`config.mk`:
```
export PLATFORM = ihp-sg13g2
export DESIGN_NAME = packet_receiver
export DESIGN_NICKNAME = d
export VERILOG_FILES = /design/src/rtl/packet_receiver.sv
export SDC_FILE = /design/constraint.sdc
export NUM_CORES = 1
export LEC_CHECK = 0
export ABC_AREA = 1
export BUFFER_PORTS_ARGS = -buffer_cell sg13g2_buf_2
export CORE_ASPECT_RATIO = 2
export CORE_MARGIN = 24
export CORE_UTILIZATION = 45
export DETAILED_ROUTE_END_ITERATION = 6
export PLACE_DENSITY = 0.77
export SETUP_SLACK_MARGIN = 0.02
export SYNTH_ARGS = -nofsm -noshare
export SYNTH_HDL_FRONTEND = slang
export SYNTH_SLANG_ARGS = --single-unit
```
`constraint.sdc`:
```
create_clock -name clk -period 1.7 [get_ports clk]
set_input_delay 0.085 -clock clk [delete_from_list [all_inputs] [get_ports clk]]
set_output_delay 0.085 -clock clk [all_outputs]
set_load 0.03 [all_outputs]
```
`src/rtl/packet_receiver.sv`:
```
// rtl/packet_receiver.sv - packet loader: header/payload words to a banked buffer write port, plus solver launch handshake
module packet_receiver #(
  parameter int ADDR_W = 10
) (
  input  logic              clk,
  input  logic              reset,
  input  logic              intrpt,
  input  logic              cmd,
  input  logic [31:0]       dataBus,
  output logic              done,
  output logic              wr_en,
  output logic [3:0]        wr_bank,
  output logic [ADDR_W-1:0] wr_addr,
  output logic [31:0]       wr_data,
  output logic              start_proc,
  input  logic              proc_done,
  output logic              busy,
  output logic              err,
  output logic [15:0]       pkt_count
);

  typedef enum logic [1:0] {
    S_IDLE    = 2'd0,
    S_PAYLOAD = 2'd1,
    S_PROC    = 2'd2
  } state_t;

  state_t              r_state;
  state_t              w_state_nxt;

  logic                r_done;
  logic                r_wr_en;
  logic [3:0]          r_wr_bank;
  logic [ADDR_W-1:0]   r_wr_addr;
  logic [31:0]         r_wr_data;
  logic                r_start_proc;
  logic                r_busy;
  logic                r_err;
  logic [15:0]         r_pkt_count;
  logic [3:0]          r_bank;
  logic [ADDR_W-1:0]   r_base;
  logic [ADDR_W-1:0]   r_len;
  logic [ADDR_W-1:0]   r_idx;

  logic                w_done_nxt;
  logic                w_wr_en_nxt;
  logic [3:0]          w_wr_bank_nxt;
  logic [ADDR_W-1:0]   w_wr_addr_nxt;
  logic [31:0]         w_wr_data_nxt;
  logic                w_start_proc_nxt;
  logic                w_busy_nxt;
  logic                w_err_nxt;
  logic [15:0]         w_pkt_count_nxt;
  logic [3:0]          w_bank_nxt;
  logic [ADDR_W-1:0]   w_base_nxt;
  logic [ADDR_W-1:0]   w_len_nxt;
  logic [ADDR_W-1:0]   w_idx_nxt;

  logic [3:0]          w_hdr_bank;
  logic [ADDR_W-1:0]   w_hdr_base;
  logic [ADDR_W-1:0]   w_hdr_len;
  logic                w_capture;
  logic                w_proc_req;
  logic                w_trunc;
  logic                w_last_word;

  // Header layout: bank in the top nibble, base from bit 16 up, length from bit 0 up.
  assign w_hdr_bank  = dataBus[31:28];
  assign w_hdr_base  = dataBus[16+ADDR_W-1:16];
  assign w_hdr_len   = dataBus[ADDR_W-1:0];

  // Gating on r_done keeps the word still held during the ack cycle from being taken twice.
  assign w_capture   = intrpt && cmd && !r_done &&
                       ((r_state == S_IDLE) || (r_state == S_PAYLOAD));
  assign w_proc_req  = intrpt && !cmd && !r_done && (r_state == S_IDLE);
  assign w_trunc     = intrpt && !cmd && (r_state == S_PAYLOAD);
  assign w_last_word = (r_idx == (r_len - ADDR_W'(1)));

  always_comb begin
    w_state_nxt      = r_state;
    w_done_nxt       = w_capture;
    w_wr_en_nxt      = 1'b0;
    w_wr_bank_nxt    = r_wr_bank;
    w_wr_addr_nxt    = r_wr_addr;
    w_wr_data_nxt    = r_wr_data;
    w_start_proc_nxt = 1'b0;
    w_err_nxt        = r_err;
    w_pkt_count_nxt  = r_pkt_count;
    w_bank_nxt       = r_bank;
    w_base_nxt       = r_base;
    w_len_nxt        = r_len;
    w_idx_nxt        = r_idx;

    if (proc_done && (r_state != S_PROC)) begin
      w_err_nxt = 1'b1;
    end

    case (r_state)
      S_IDLE: begin
        if (w_capture) begin
          if (w_hdr_len == '0) begin
            w_pkt_count_nxt = r_pkt_count + 16'd1;
          end else begin
            w_bank_nxt  = w_hdr_bank;
            w_base_nxt  = w_hdr_base;
            w_len_nxt   = w_hdr_len;
            w_idx_nxt   = '0;
            w_state_nxt = S_PAYLOAD;
          end
        end else if (w_proc_req) begin
          w_start_proc_nxt = 1'b1;
          w_state_nxt      = S_PROC;
        end
      end

      S_PAYLOAD: begin
        if (w_capture) begin
          w_wr_en_nxt   = 1'b1;
          w_wr_bank_nxt = r_bank;
          w_wr_addr_nxt = r_base + r_idx;
          w_wr_data_nxt = dataBus;
          w_idx_nxt     = r_idx + ADDR_W'(1);
          if (w_last_word) begin
            w_pkt_count_nxt = r_pkt_count + 16'd1;
            w_state_nxt     = S_IDLE;
          end
        end else if (w_trunc) begin
          w_err_nxt   = 1'b1;
          w_state_nxt = S_IDLE;
        end
      end

      S_PROC: begin
        if (proc_done) begin
          w_state_nxt = S_IDLE;
        end
      end

      default: begin
        w_state_nxt = S_IDLE;
      end
    endcase

    w_busy_nxt = (w_state_nxt == S_PROC);
  end

  always_ff @(posedge clk) begin
    if (reset) begin
      r_state      <= S_IDLE;
      r_done       <= 1'b0;
      r_wr_en      <= 1'b0;
      r_wr_bank    <= '0;
      r_wr_addr    <= '0;
      r_wr_data    <= '0;
      r_start_proc <= 1'b0;
      r_busy       <= 1'b0;
      r_err        <= 1'b0;
      r_pkt_count  <= '0;
      r_bank       <= '0;
      r_base       <= '0;
      r_len        <= '0;
      r_idx        <= '0;
    end else begin
      r_state      <= w_state_nxt;
      r_done       <= w_done_nxt;
      r_wr_en      <= w_wr_en_nxt;
      r_wr_bank    <= w_wr_bank_nxt;
      r_wr_addr    <= w_wr_addr_nxt;
      r_wr_data    <= w_wr_data_nxt;
      r_start_proc <= w_start_proc_nxt;
      r_busy       <= w_busy_nxt;
      r_err        <= w_err_nxt;
      r_pkt_count  <= w_pkt_count_nxt;
      r_bank       <= w_bank_nxt;
      r_base       <= w_base_nxt;
      r_len        <= w_len_nxt;
      r_idx        <= w_idx_nxt;
    end
  end

  assign done       = r_done;
  assign wr_en      = r_wr_en;
  assign wr_bank    = r_wr_bank;
  assign wr_addr    = r_wr_addr;
  assign wr_data    = r_wr_data;
  assign start_proc = r_start_proc;
  assign busy       = r_busy;
  assign err        = r_err;
  assign pkt_count  = r_pkt_count;

endmodule
```
After elaboration in Yosys (flattened, before gate mapping)
Cells that the tools add are included.
{ "classes": {"n_eq_ne": 10, "n_addsub": 4, "n_reduce_logical": 20, "n_mux": 23, "bitwise": 3} }
{ "ops": {"columns": ["operator", "n"], "rows": [
  ["$mux W16", 4],
  ["$pmux W16 S2", 1],
  ["$mux W10", 3],
  ["$pmux W10 S2", 1],
  ["$add A16 B1 Y16 const B", 1],
  ["$mux W2", 7],
  ["$add A10 B1 Y10 const B", 1],
  ["$add A10 B10 Y10", 1],
  ["$eq A10 B10 Y1", 1],
  ["$logic_not A10 Y1", 1],
  ["$ne A2 B2 Y1 const B", 5],
  ["$sub A10 B1 Y10 const B", 1],
  ["$logic_and A1 B1 Y1", 8],
  ["$mux W1", 6],
  ["$pmux W2 S3", 1],
  ["$reduce_and A5 Y1", 1],
  ["$eq A2 B2 Y1 const B", 2],
  ["$reduce_and A4 Y1", 1],
  ["$not A1 Y1", 3],
  ["$reduce_and A3 Y1", 1],
  ["$reduce_or A3 Y1", 1],
  ["$eq A2 B1 Y1 const B", 1],
  ["$logic_not A1 Y1", 2],
  ["$logic_not A2 Y1", 1],
  ["other kinds (5)", 5]
]} }
{ "totals": {"regBits": 103, "out_inout_bits": 67, "wordCells": 74, "inputBits": 37} }

Depth between registers and ports, before layout
Gate-level depths: netlist (run 1).
{ "logic_depth": {"depth_word": 8, "ltp_mapped": 18, "depth_no_buf": 17} }

Worst setup path after synthesis (run 1)
No wires, ideal clock.
{ "synth_timing": {"path_kind": "reg2reg", "from": "register r_pkt_count[2], in the netlist pkt_count[2]", "to": "register r_pkt_count[15], in the netlist pkt_count[15]", "n_path_buf": 0, "t_arrival_ns": 1.652, "required_time_ns": 1.579, "setup_ns": 0.121, "setup_slack_ns": -0.074, "period_less_slack_ns": 1.774, "stages_incl_launch_ff": 17, "path_cell_list": "dfrbpq_1 > nand3_1 > nor2b_1 > nand2_1 > nor2b_2 > nand2_2 > nor2b_1 > nand2_2 > nor2b_2 > nand2_1 > nor2b_1 > nand2_2 > nor2b_1 > nand2_1 > xnor2_1 > nand2_2 > a21oi_2"} }
{ "synth_between": {"elab_chain_cells": 4, "elab_cells_between_ends": 6, "cone_classes": "add/sub: 1; mux: 5"} }
{ "synth_rtl": {"columns": ["element", "line", "rtl"], "rows": [
  ["start: declaration", "39", "logic [15:0] r_pkt_count;"],
  ["start signal: assignment", "173", "r_pkt_count <= w_pkt_count_nxt;"],
  ["$add A16 B1 Y16 (*)", "102, 124", null],
  ["$mux W16 (on tied branches)", "123, 101", null],
  ["$mux W16 (on tied branches)", "117, 100", null],
  ["$pmux W16 S2 (*)", "98", "case (r_state)"]
]} }
Every way passes the cells marked *; elsewhere a longest branch is shown, timed or not. The select of a mux whose other input is x is not followed.
A chain may end at the register's enable or synchronous reset.

Final worst setup path (run 1)
{ "layout_timing": {"from": "register r_len[0]", "to": "register r_pkt_count[5], in the netlist pkt_count[5]"} }
{ "layout_between": {"elab_chain_cells": 4} }
{ "layout_rtl": {"columns": ["element", "line", "rtl"], "rows": [
  ["start: declaration", "42", "logic [ADDR_W-1:0] r_len;"],
  ["start signal: assignment", "176", "r_len <= w_len_nxt;"],
  ["$sub A10 B1 Y10", "77", "assign w_last_word = (r_idx == (r_len - ADDR_W'(1)));"],
  ["$eq A10 B10 Y1", "77", null],
  ["$ne A2 B2 Y1 (no source line)", null, null],
  ["$reduce_and A5 Y1 (no source line)", null, null]
]} }
No other way between the ends.

==> out/metrics.yaml, run 1 <==
drt:
  drc_errors: 0
  drt_first_iter_violations: 230
  antenna_left: 0
  wl_mm: 20.7
  viasPerCell: 5.27
  dr.pass1.iters: 4
  via_count: 4689
  post_drt_wl_per_cell_um: 23.2
sta:
  slew-limit-headroom_pct: 90.1
  timing.final.crit_share_pct: 96.8
  finalSetupTns_ns: 0
  rsz0062_at_grt: "true"
  hold_ws_ns: 0.0287
  fanout_violations: 1
  post-route-min-period_ns: 1.64
  setup_violations: 0
  timing.fmax_ghz: 0.608
  postLayoutSetupSlackWorst_ns: 0.0551
  worst_pin_slew_ns: 0.248
  drv_slew: 0
  clock_skew_ns: 0.00853
  hold_viol: 0
synthesis:
  synthDistinctLibCells: 31
  synth_area_um2: 9250
  yosysTopAreaCell: "dfrbpq_1"
  syn_inst: 579
  synthTopCellsByArea: "dfrbpq_1 54%, a21oi_1 9.2%, o21ai_1 7.7%, inv_1 4.5%, nand2_1 4.2%"
  synth_seq_cells: 102
  netlist.area_leader.share_pct: 54.0
  yosys_most_used_dff: "dfrbpq_1"
  ys_seq_area_share_pct: 54.0
  avgSynthCellArea_um2: 16.0
  yosysWarnings: 1
placement:
  gp_congestion: 0.560
  dp_hpwl_mm: 16.1
  pre_cts_ws_ns: -0.0919
  place_area_um2: 11200
  portBuffers: 103
power:
  p_clk_share_pct: 35.7
  power.switching_mw: 1.02
  peakVddDrop_mv: 6.48
  seq_power_share_pct: 56.5
  swShare_pct: 17.0
  combinationalPowerShare_pct: 7.7
  cellPowerDensity_nw_per_um2: 471
  power.leakage_nw: 537
  p_int_mw: 4.97
clock_network:
  cts_root_buf: "buf_8"
  cts_tree: "built"
  path_clk_slew_ns: 0.03
  numCtsBuffers: 17
  clock_latency_ns: 0.30
  cts_sinks: 102
  h-tree-depth: 4
  clk_path_buf_depth: 2
final_layout:
  nets: 918
  finish.instance_area_um2: 12700
  fillers: 976
  multiInputGateArea_um2: 3620
  antenna_cells: 0
  drive_gt1_share_pct: 21.1
  regArea_um2: 5010
  synthToLayoutAreaGrowth_pct: 37.6
worst_setup_path:
  reg2reg_to: "pkt_count[5]$_SDFFE_PP0P_"
  rrSetupSlack_ns: 0.06
  crit_path_end_kind: "register"
  crit_arrival_ns: 1.81
  cp-start-kind: "register"
  critical_path.most_common_cell: "nor2_2"
  worstSetupPathType: "register to register"
  slowest_delay_ns: 0.19
  cp.required_ns: 1.87
  r2r_start: "r_len[0]$_SDFFE_PP0P_"
  reg2reg_depth: 13
  crit_path_top_delay_cell: "dfrbpq_2"
  crit_fanout: 8
  crit_chain: "nor2_2, nand4_1, nand3b_1, nand2b_2, nor2_2, xnor2_1, nand3_1, nor2_2, nor2_2, nor2b_2, buf_8, nand2_1, a21oi_2"
run_status:
  status: "finished with violations"
  violations: "max-fanout violations"
hold_path:
  min_from: "cmd"
  holdPathStages: 3
  hold_class: "primary input to register"
  worstHoldEndpoint: "start_proc$_SDFF_PP0_"
global_route:
  grt_antenna_before_repair: 0
  grt_pass1_wl_mm: 31.8
  grt_overflow: 0
  first_global_vias: 4630
  grt_max_degree: 17
  grt_usage_pct: 7.63
floorplanning:
  start_util_pct: 46.5
  core_um2: 19900
  die_h_um: 251
  die_area_um2: 37500
  fp.dieW_um: 149
  n_tap_cell: 0
  rows: 52
  io_pins: 104
run:
  maxCapViolations: 0
-- cell families (layout without fill, tap and decap cells) --
group           count (synthesis)  after routing  synth area share (%)
flops                         102            102                  54.0
xor+xnor                       39             39                  6.12
compound gates                185            185                  18.8
buf+inv                       109            318                  7.55
other cells                     1            102                0.0785
simple gates                  143            143                  13.4
-- power groups by stage --
| stage | registers, mW | clock network, mW | logic, mW |
|---|---|---|---|
| final | 3.39 | 2.14 | 0.463 |
| after global routing | 3.39 | 2.25 | 0.513 |
| after CTS | 3.39 | 2.18 | 0.448 |
| after detailed placement | 3.42 | 0 | 0.398 |
| after global placement | 3.41 | 0 | 0.385 |
| after floorplan | 3.44 | 0 | 0.231 |
-- worst max path at each step --
stage                                         start                         end  slack [ns]
after CTS                     r_len[2]$_SDFFE_PP0P_   pkt_count[0]$_SDFFE_PP0P_        0.03
after global routing          r_len[0]$_SDFFE_PP0P_   pkt_count[4]$_SDFFE_PP0P_       -0.09
after floorplan           pkt_count[2]$_SDFFE_PP0P_  pkt_count[15]$_SDFFE_PP0P_        0.02
after detailed placement  pkt_count[0]$_SDFFE_PP0P_  pkt_count[15]$_SDFFE_PP0P_       -0.09
final                         r_len[0]$_SDFFE_PP0P_   pkt_count[5]$_SDFFE_PP0P_        0.06
after global placement    pkt_count[1]$_SDFFE_PP0P_  pkt_count[15]$_SDFFE_PP0P_        0.04
-- layer usage --
layer | part of all wire (%) | up-vias | wire (µm) | global-route usage (%)
Metal2 | 59 | 2081 | 12100 | 21.5
Metal3 | 37 | 116 | 7650 | 10.1
Metal5 | 0.12 | - | 24 | 0
Metal1 | - | 2489 | - | -
Metal4 | 4.1 | 3 | 854 | 0.220
-- what timing repair did --
item	in CTS	in global routing
setup endpoints to repair	6	26
hold buffers	32	0
setup buffers	2	14
pin swaps	2	25
resized for setup	7	17
endpoints found under the hold margin	36	0
gates cloned	0	0
-- state kept, by name, indices dropped and copies added (netlist names) --
name,count
start_proc,1
pkt_count,16
done,1
wr_addr,10
r_state,2
r_len,10
err,1
r_base,10
wr_bank,4
r_bank,4
wr_data,32
wr_en,1
r_idx,10
-- per-stage QoR --
stage	power, mW	cells	utilization, %
finish	5.99	889	63.9
global route	6.16	889	63.9
CTS	6.01	875	63.0
detailed placement	3.81	814	56.1
global placement	3.80	814	56.1
floorplan	3.67	680	-
-- layout by cell type (no fill, tap or decap) --
cell type | netlist | routed
o21ai_1 | 79 | 79
buf_2 | 1 | 105
a22oi_1 | 1 | 1
nor4_1 | 4 | 4
and3_1 | 1 | 1
a221oi_1 | 1 | 1
buf_4 | 4 | 2
nand3_1 | 11 | 11
nor2b_1 | 9 | 5
buf_1 | 24 | 68
nand2_2 | 13 | 20
buf_8 | 1 | 6
nor2_1 | 19 | 18
nor2b_2 | 4 | 8
a21oi_1 | 94 | 90
nand3b_1 | 2 | 2
nand2_1 | 54 | 47
nor3_2 | 0 | 1
nand2b_2 | 1 | 1
nand4_1 | 2 | 2
nor2_2 | 5 | 6
dfrbpq_2 | 0 | 7
xnor2_1 | 24 | 24
and2_1 | 2 | 2
dfrbpq_1 | 102 | 95
dlygate4sd3_1 | 0 | 32
buf_16 | 0 | 16
tiehi | 1 | 102
nor3_1 | 12 | 11
inv_1 | 77 | 87
a21oi_2 | 10 | 14
xor2_1 | 15 | 15
inv_2 | 2 | 2
or2_1 | 1 | 1
nand2b_1 | 3 | 3
-- cell usage after synthesis, drive strengths merged (11+ instances only) --
master / count
a21oi: 104
dfrbpq: 102
inv: 79
o21ai: 79
nand2: 67
buf: 30
nor2: 24
xnor2: 24
xor2: 15
nor2b: 13
nor3: 12
nand3: 11
-- cell type report --
class | instances | share of cell area, %
tie cells | 102 | 5.82
multi-input cells | 367 | 28.4
clock inverters | 10 | 0.428
inverters | 79 | 3.41
flip-flops and latches | 102 | 39.4
clock buffers | 17 | 5.89
repair buffers | 212 | 16.6
-- critical path, delay by kind of cell, from the launching register on --
family,cells,cell delay [ns]
AO/OA/AOI/OAI,1,0.06
buffers and inverters,1,0.13
XOR/XNOR,1,0.09
AND/OR/NAND/NOR,10,1.04
flip-flops,1,0.19
Power figures use the tool's default switching activity.
==> inputs of run 2 (changes only) <==
Settings changed: GPL_TIMING_DRIVEN set to 1, MAX_ROUTING_LAYER set to Metal4.
==> run 2 against run 1 <==
  * The run still ends with max-fanout violations unresolved
  * Core utilization about the same
  * Combinational power is essentially flat
  * Clock-buffer cell count unchanged
  * Flip-flop and latch count did not move
  * Global-route usage up 2.9 points
  * Non-clock buffer count did not move
  * Final cell count unchanged
  * Worst hold slack about the same
  * Sequential power barely moved
  * Via count shrank 0.96%
  * Die area unchanged
  * Largest cell class unchanged
==> out/metrics.yaml, run 2 (synthesis results as in run 1) <==
sta:
  clock_skew_ns: 0.00650  # -0.00203 ns
  post-route-min-period_ns: 1.65  # +0.00101 ns
  hold_viol: 0  # unchanged
  timing.final.crit_share_pct: 96.8  # about the same
  finalSetupTns_ns: 0  # unchanged
  postLayoutSetupSlackWorst_ns: 0.0541  # -0.00101 ns
  rsz0062_at_grt: "true"
  timing.fmax_ghz: 0.608  # about the same
  worst_pin_slew_ns: 0.246  # -0.00255 ns
  fanout_violations: 1  # unchanged
  setup_violations: 0  # unchanged
  slew-limit-headroom_pct: 90.2  # +0.10 points
  drv_slew: 0  # unchanged
worst_setup_path:
  crit_arrival_ns: 1.81  # about the same
  crit_path_end_kind: "register"
  crit_chain: "nor2_2, nand4_1, nand3b_1, nand2b_2, nor2_2, xnor2_1, nand3_1, nor2_2, nor2_2, nor2b_2, buf_8, nand2_1, a21oi_2"
  worstSetupPathType: "register to register"
  cp.required_ns: 1.87  # about the same
  crit_family: "simple AND/OR/NAND/NOR gates"
  cp-start-kind: "register"
  critPathBufInv: 1  # unchanged
  crit_fanout: 8  # unchanged
  critical_path.most_common_cell: "nor2_2"
  crit_path_top_delay_cell: "dfrbpq_2"
  slowest_delay_ns: 0.20  # about the same
power:
  cellPowerDensity_nw_per_um2: 471  # about the same
  power.switching_mw: 1.02  # +0.36%
  power.leakage_nw: 536  # about the same
  swShare_pct: 17.0  # +0.050 points
  seq_power_share_pct: 56.5  # about the same
  p_int_mw: 4.97  # about the same
  combinationalPowerShare_pct: 7.7  # about the same
  peakVddDrop_mv: 6.48  # about the same
  p_clk_share_pct: 35.8  # about the same
  power_mw: 6.00  # about the same
placement:
  portBuffers: 103  # unchanged
  pre_cts_ws_ns: -0.0919  # unchanged
  dp_hpwl_mm: 16.1  # unchanged
  gp_congestion: 0.698  # +25%
global_route:
  grt_usage_pct: 10.6  # +2.9 points
  grt_antenna_before_repair: 0  # unchanged
  grt_pass1_wl_mm: 32.0  # +0.54%
  first_global_vias: 4666  # +0.78%
  grt_overflow: 0  # unchanged
  grt_max_degree: 17  # unchanged
floorplanning:
  fp.dieW_um: 149  # unchanged
  core_um2: 19900  # unchanged
  io_pins: 104  # unchanged
  die_h_um: 251  # unchanged
  start_util_pct: 46.5  # unchanged
  rows: 52  # unchanged
  die_area_um2: 37500  # unchanged
  n_tap_cell: 0  # unchanged
final_layout:
  final_util_pct: 63.9  # about the same
  final_cell_mix: "105 x buf_2, 102 x tiehi, 95 x dfrbpq_1"
  nets: 918  # unchanged
  drive_gt1_share_pct: 21.3  # +0.11 points
  mostFrequentLayoutCell: "buf_2"
  largest_reg_flops: 32  # unchanged
  antenna_cells: 0  # unchanged
  synthToLayoutAreaGrowth_pct: 37.6  # about the same
drt:
  antenna_left: 0  # unchanged
  post_drt_wl_per_cell_um: 23.3  # about the same
  wl_mm: 20.7  # about the same
  dr.pass1.iters: 4  # unchanged
  drt_first_iter_violations: 221  # -3.9%
  via_count: 4644  # -0.96%
  viasPerCell: 5.22  # -0.96%
  drc_errors: 0  # unchanged
run:
  maxCapViolations: 0  # unchanged
clock_network:
  cts_tree: "built"
  cts_sinks: 102  # unchanged
  numCtsBuffers: 17  # unchanged
  h-tree-depth: 4  # unchanged
  clock_latency_ns: 0.30  # about the same
  path_clk_slew_ns: 0.03  # about the same
  clk_path_buf_depth: 2  # unchanged
  cts_root_buf: "buf_8"
run_status:
  violations: "max-fanout violations"
  status: "finished with violations"
hold_path:
  hold_class: "primary input to register"
## run 2: tightest hold or removal path, delay by kind of cell
family / cells / cell delay (ns)
buffers and inverters: 1 / 0.06
and+or+nand+nor: 2 / 0.15
## run 2: per-stage QoR
step	area, µm²	instances	hold slack [ns]
2_1_floorplan	9990	680	0.184
3_3_place_gp	11200	814	0.248
3_5_place_dp	11200	814	0.257
4_1_cts	12500	875	0.0103
5_1_grt	12700	889	0.0178
6_report	12700	889	0.0288
## run 2: what timing repair did
item                                   4_1_cts  5_1_grt
setup buffers                                2       14
hold buffers                                32        0
resized for setup                            7       18
pin swaps                                    2       25
endpoints found under the hold margin       36        0
setup endpoints to repair                    6       26
## run 2: path summary, 6_finish.rpt
check / slack, ns / depth (start not counted) / startpoint / to
setup / recovery: 0.05 / 13 / r_len[0]$_SDFFE_PP0P_ / pkt_count[5]$_SDFFE_PP0P_
hold / removal: 0.03 / 3 / cmd / start_proc$_SDFF_PP0_
setup reg to reg: 0.05 / 13 / r_len[0]$_SDFFE_PP0P_ / pkt_count[5]$_SDFFE_PP0P_
hold reg to reg: 0.29 / 2 / r_bank[1]$_SDFFE_PP0P_ / r_bank[1]$_SDFFE_PP0P_
## run 2: final cells by class
class	instances	area (µm²)
Fill cell	977	7190
Sequential cell	102	5010
Clock inverter	10	54.4
Timing Repair Buffer	212	2120
Multi-Input combinational cell	367	3620
Tie cell	102	740
Clock buffer	17	749
Inverter	79	435
## run 2: metal layers
layer   share of wire (%)  global-route usage (%)  routed length (µm)  vias to the layer above
Metal3                 37                    10.0                7680                      113
Metal4                4.4                   0.623                 906                        0
Metal1                  -                       -                   -                     2488
Metal2                 58                    21.2               12100                     2043
Metal5                  0                       -                   0                        -
## run 2: power by group through the flow
stage / combinational [mW] / clock [mW] / sequential (mW)
2_1_floorplan: 0.231 / 0 / 3.44
3_3_place_gp: 0.385 / 0 / 3.41
3_5_place_dp: 0.398 / 0 / 3.42
4_1_cts: 0.448 / 2.18 / 3.39
5_1_grt: 0.513 / 2.25 / 3.39
6_report: 0.463 / 2.14 / 3.39
==> inputs of run 3 (changes only) <==
Settings changed: PLACE_DENSITY 0.77 to 0.71.
==> run 3 against run 2 <==
  * The run still ends with max-fanout violations unresolved
  * Combinational power hardly changed
  * Clock power hardly changed
  * Register-to-register slack gained 0.03 ns
  * Power barely moved
  * Routed wire length fell by 3.0%
  * Worst hold slack better by 0.0022 ns
  * Critical path type unchanged
  * Largest cell class unchanged
==> out/metrics.yaml, run 3 (synthesis results as in run 1) <==
clock_network:
  clock_latency_ns: 0.30  # about the same
  clk_path_buf_depth: 2  # unchanged
  numCtsBuffers: 17  # unchanged
  cts_sinks: 102  # unchanged
  path_clk_slew_ns: 0.03  # about the same
  cts_root_buf: "buf_8"
  h-tree-depth: 4  # unchanged
  cts_tree: "built"
drt:
  viasPerCell: 5.11  # -2.1%
  drt_first_iter_violations: 216  # -2.3%
  metal2_length_mm: 11.8  # -2.7%
  maxUsedRoutingLayer: "Metal4"
  via_count: 4519  # -2.7%
  wl_mm: 20.1  # -3.0%
  antenna_left: 0  # unchanged
  dr_wl_metal4_um: 684  # -25%
  wl_metal3_mm: 7.60  # -1.0%
  dr.pass1.iters: 4  # unchanged
  drc_errors: 0  # unchanged
  post_drt_wl_per_cell_um: 22.7  # -2.5%
worst_setup_path:
  worstSetupPathType: "register to register"
  critPathBufInv: 2  # +1
  slowest_delay_ns: 0.19  # about the same
  crit_chain: "nor2_2, nand4_1, buf_2, xnor2_1, xnor2_1, nor4_2, nand3_1, nor2_2, nor2_2, nor2b_2, buf_8, nand2_2, a21oi_2"
  r2r_start: "r_len[0]$_SDFFE_PP0P_"
  cp-start-kind: "register"
  crit_fanout: 8  # unchanged
  crit_arrival_ns: 1.78  # -0.03 ns
  crit_family: "simple AND/OR/NAND/NOR gates"
  crit_path_top_delay_cell: "dfrbpq_2"
  crit_path_end_kind: "register"
  crit_start: "r_len[0]$_SDFFE_PP0P_"
  critical_path.most_common_cell: "nor2_2"
  cp.required_ns: 1.86  # about the same
placement:
  dp_hpwl_mm: 15.7  # -2.3%
  gp_congestion: 0.689  # -1.3%
  portBuffers: 103  # unchanged
  place_area_um2: 11100  # -0.21%
  pre_cts_ws_ns: -0.0819  # +0.0101 ns
floorplanning:
  fp.dieW_um: 149  # unchanged
  io_pins: 104  # unchanged
  core_um2: 19900  # unchanged
  n_tap_cell: 0  # unchanged
  die_h_um: 251  # unchanged
  die_area_um2: 37500  # unchanged
  start_util_pct: 46.5  # unchanged
  rows: 52  # unchanged
sta:
  timing.fmax_ghz: 0.620  # +2.1%
  postLayoutSetupSlackWorst_ns: 0.0882  # +0.0341 ns
  worst_pin_slew_ns: 0.241  # -0.00509 ns
  post-route-min-period_ns: 1.61  # -0.0341 ns
  slew-limit-headroom_pct: 90.4  # +0.20 points
  setup_violations: 0  # unchanged
  timing.final.crit_share_pct: 94.8  # -2.0 points
  hold_viol: 0  # unchanged
  drv_slew: 0  # unchanged
  hold_ws_ns: 0.0310  # +0.00219 ns
  clock_skew_ns: 0.0106  # +0.00413 ns
  rsz0062_at_grt: "true"
  fanout_violations: 1  # unchanged
run_status:
  status: "finished with violations"
  violations: "max-fanout violations"
final_layout:
  drive_gt1_share_pct: 23.1  # +1.8 points
  fillers: 1020  # +4.4%
  final_cell_mix: "112 x buf_2, 102 x tiehi, 95 x dfrbpq_1"
  nets: 913  # -0.54%
  finish.instance_area_um2: 12700  # +0.11%
  largest_reg_flops: 32  # unchanged
  synthToLayoutAreaGrowth_pct: 37.7
  regArea_um2: 5010  # unchanged
  mostFrequentLayoutCell: "buf_2"
  multiInputGateArea_um2: 3650  # +0.90%
  antenna_cells: 0  # unchanged
global_route:
  grt_pass1_wl_mm: 31.4  # -1.8%
  first_global_vias: 4729  # +1.4%
  grt_max_degree: 17  # unchanged
  grt_overflow: 0  # unchanged
  grt_antenna_before_repair: 0  # unchanged
  grt_usage_pct: 10.4  # -0.20 points
power:
  power.leakage_nw: 530  # -1.1%
  cellPowerDensity_nw_per_um2: 471  # about the same
  power_mw: 6.00  # about the same
  peakVddDrop_mv: 7.70  # +19%
hold_path:
  min_from: "proc_done"
  hold_class: "primary input to register"
run:
  maxCapViolations: 0  # unchanged
[run 3: cell types whose count changed in the layout (fill, tap and decap cells not counted), moves of 2 or more]
cell	delta
buf_1	-12
inv_2	+2
buf_2	+7
nor2_2	+2
nor2_1	-2
inv_1	-2
nand2_1	-4
nand2_2	+4
[run 3: power breakdown]
part,total [mW],internal [mW],switching (mW)
clock network,2.15,1.43,0.721
registers,3.39,3.35,0.0340
logic,0.463,0.195,0.268
[run 3: worst register-to-register path, stage delays in order (launching register included)]
cell and delay [ns]:
dfrbpq_2 0.19, nor2_2 0.07, nand4_1 0.12, buf_2 0.12
xnor2_1 0.11, xnor2_1 0.13, nor4_2 0.12, nand3_1 0.11
nor2_2 0.10, nor2_2 0.05, nor2b_2 0.11, buf_8 0.13
nand2_2 0.06, a21oi_2 0.07
[run 3: what timing repair did]
action,4_1_cts,5_1_grt
pin swaps,1,12
gates resized for setup,3,36
endpoints found under the hold margin,45,0
setup buffers,2,9
hold buffers,33,0
endpoints found under the setup margin,4,32
[run 3: routing by layer]
layer	track usage, %	vias up
Metal1	-	2478
Metal3	10.2	80
Metal2	20.3	1961
Metal4	0.635	0
Metal5	-	-
[run 3: per-stage QoR]
stage	setup TNS, ns	utilization (%)	cells
3_5_place_dp	-0.104	55.9	813
2_1_floorplan	0	-	680
6_report	0	64.0	884
5_1_grt	-0.423	64.0	884
4_1_cts	0	62.8	875
3_3_place_gp	0	55.9	813
[run 3: path summary, 6_finish.rpt]
check	cells after the start	to	slack, ns
setup / recovery	13	pkt_count[2]$_SDFFE_PP0P_	0.09
hold / removal	3	err$_SDFF_PP0_	0.03
setup reg to reg	13	pkt_count[2]$_SDFFE_PP0P_	0.09
hold reg to reg	2	r_bank[1]$_SDFFE_PP0P_	0.29
[run 3: cell type report]
class / count / share of cell area [%]
Timing Repair Buffer: 207 / 16.4
Clock inverter: 10 / 0.427
Inverter: 79 / 3.45
Clock buffer: 17 / 5.88
Sequential cell: 102 / 39.3
Multi-Input combinational cell: 367 / 28.7
Tie cell: 102 / 5.81
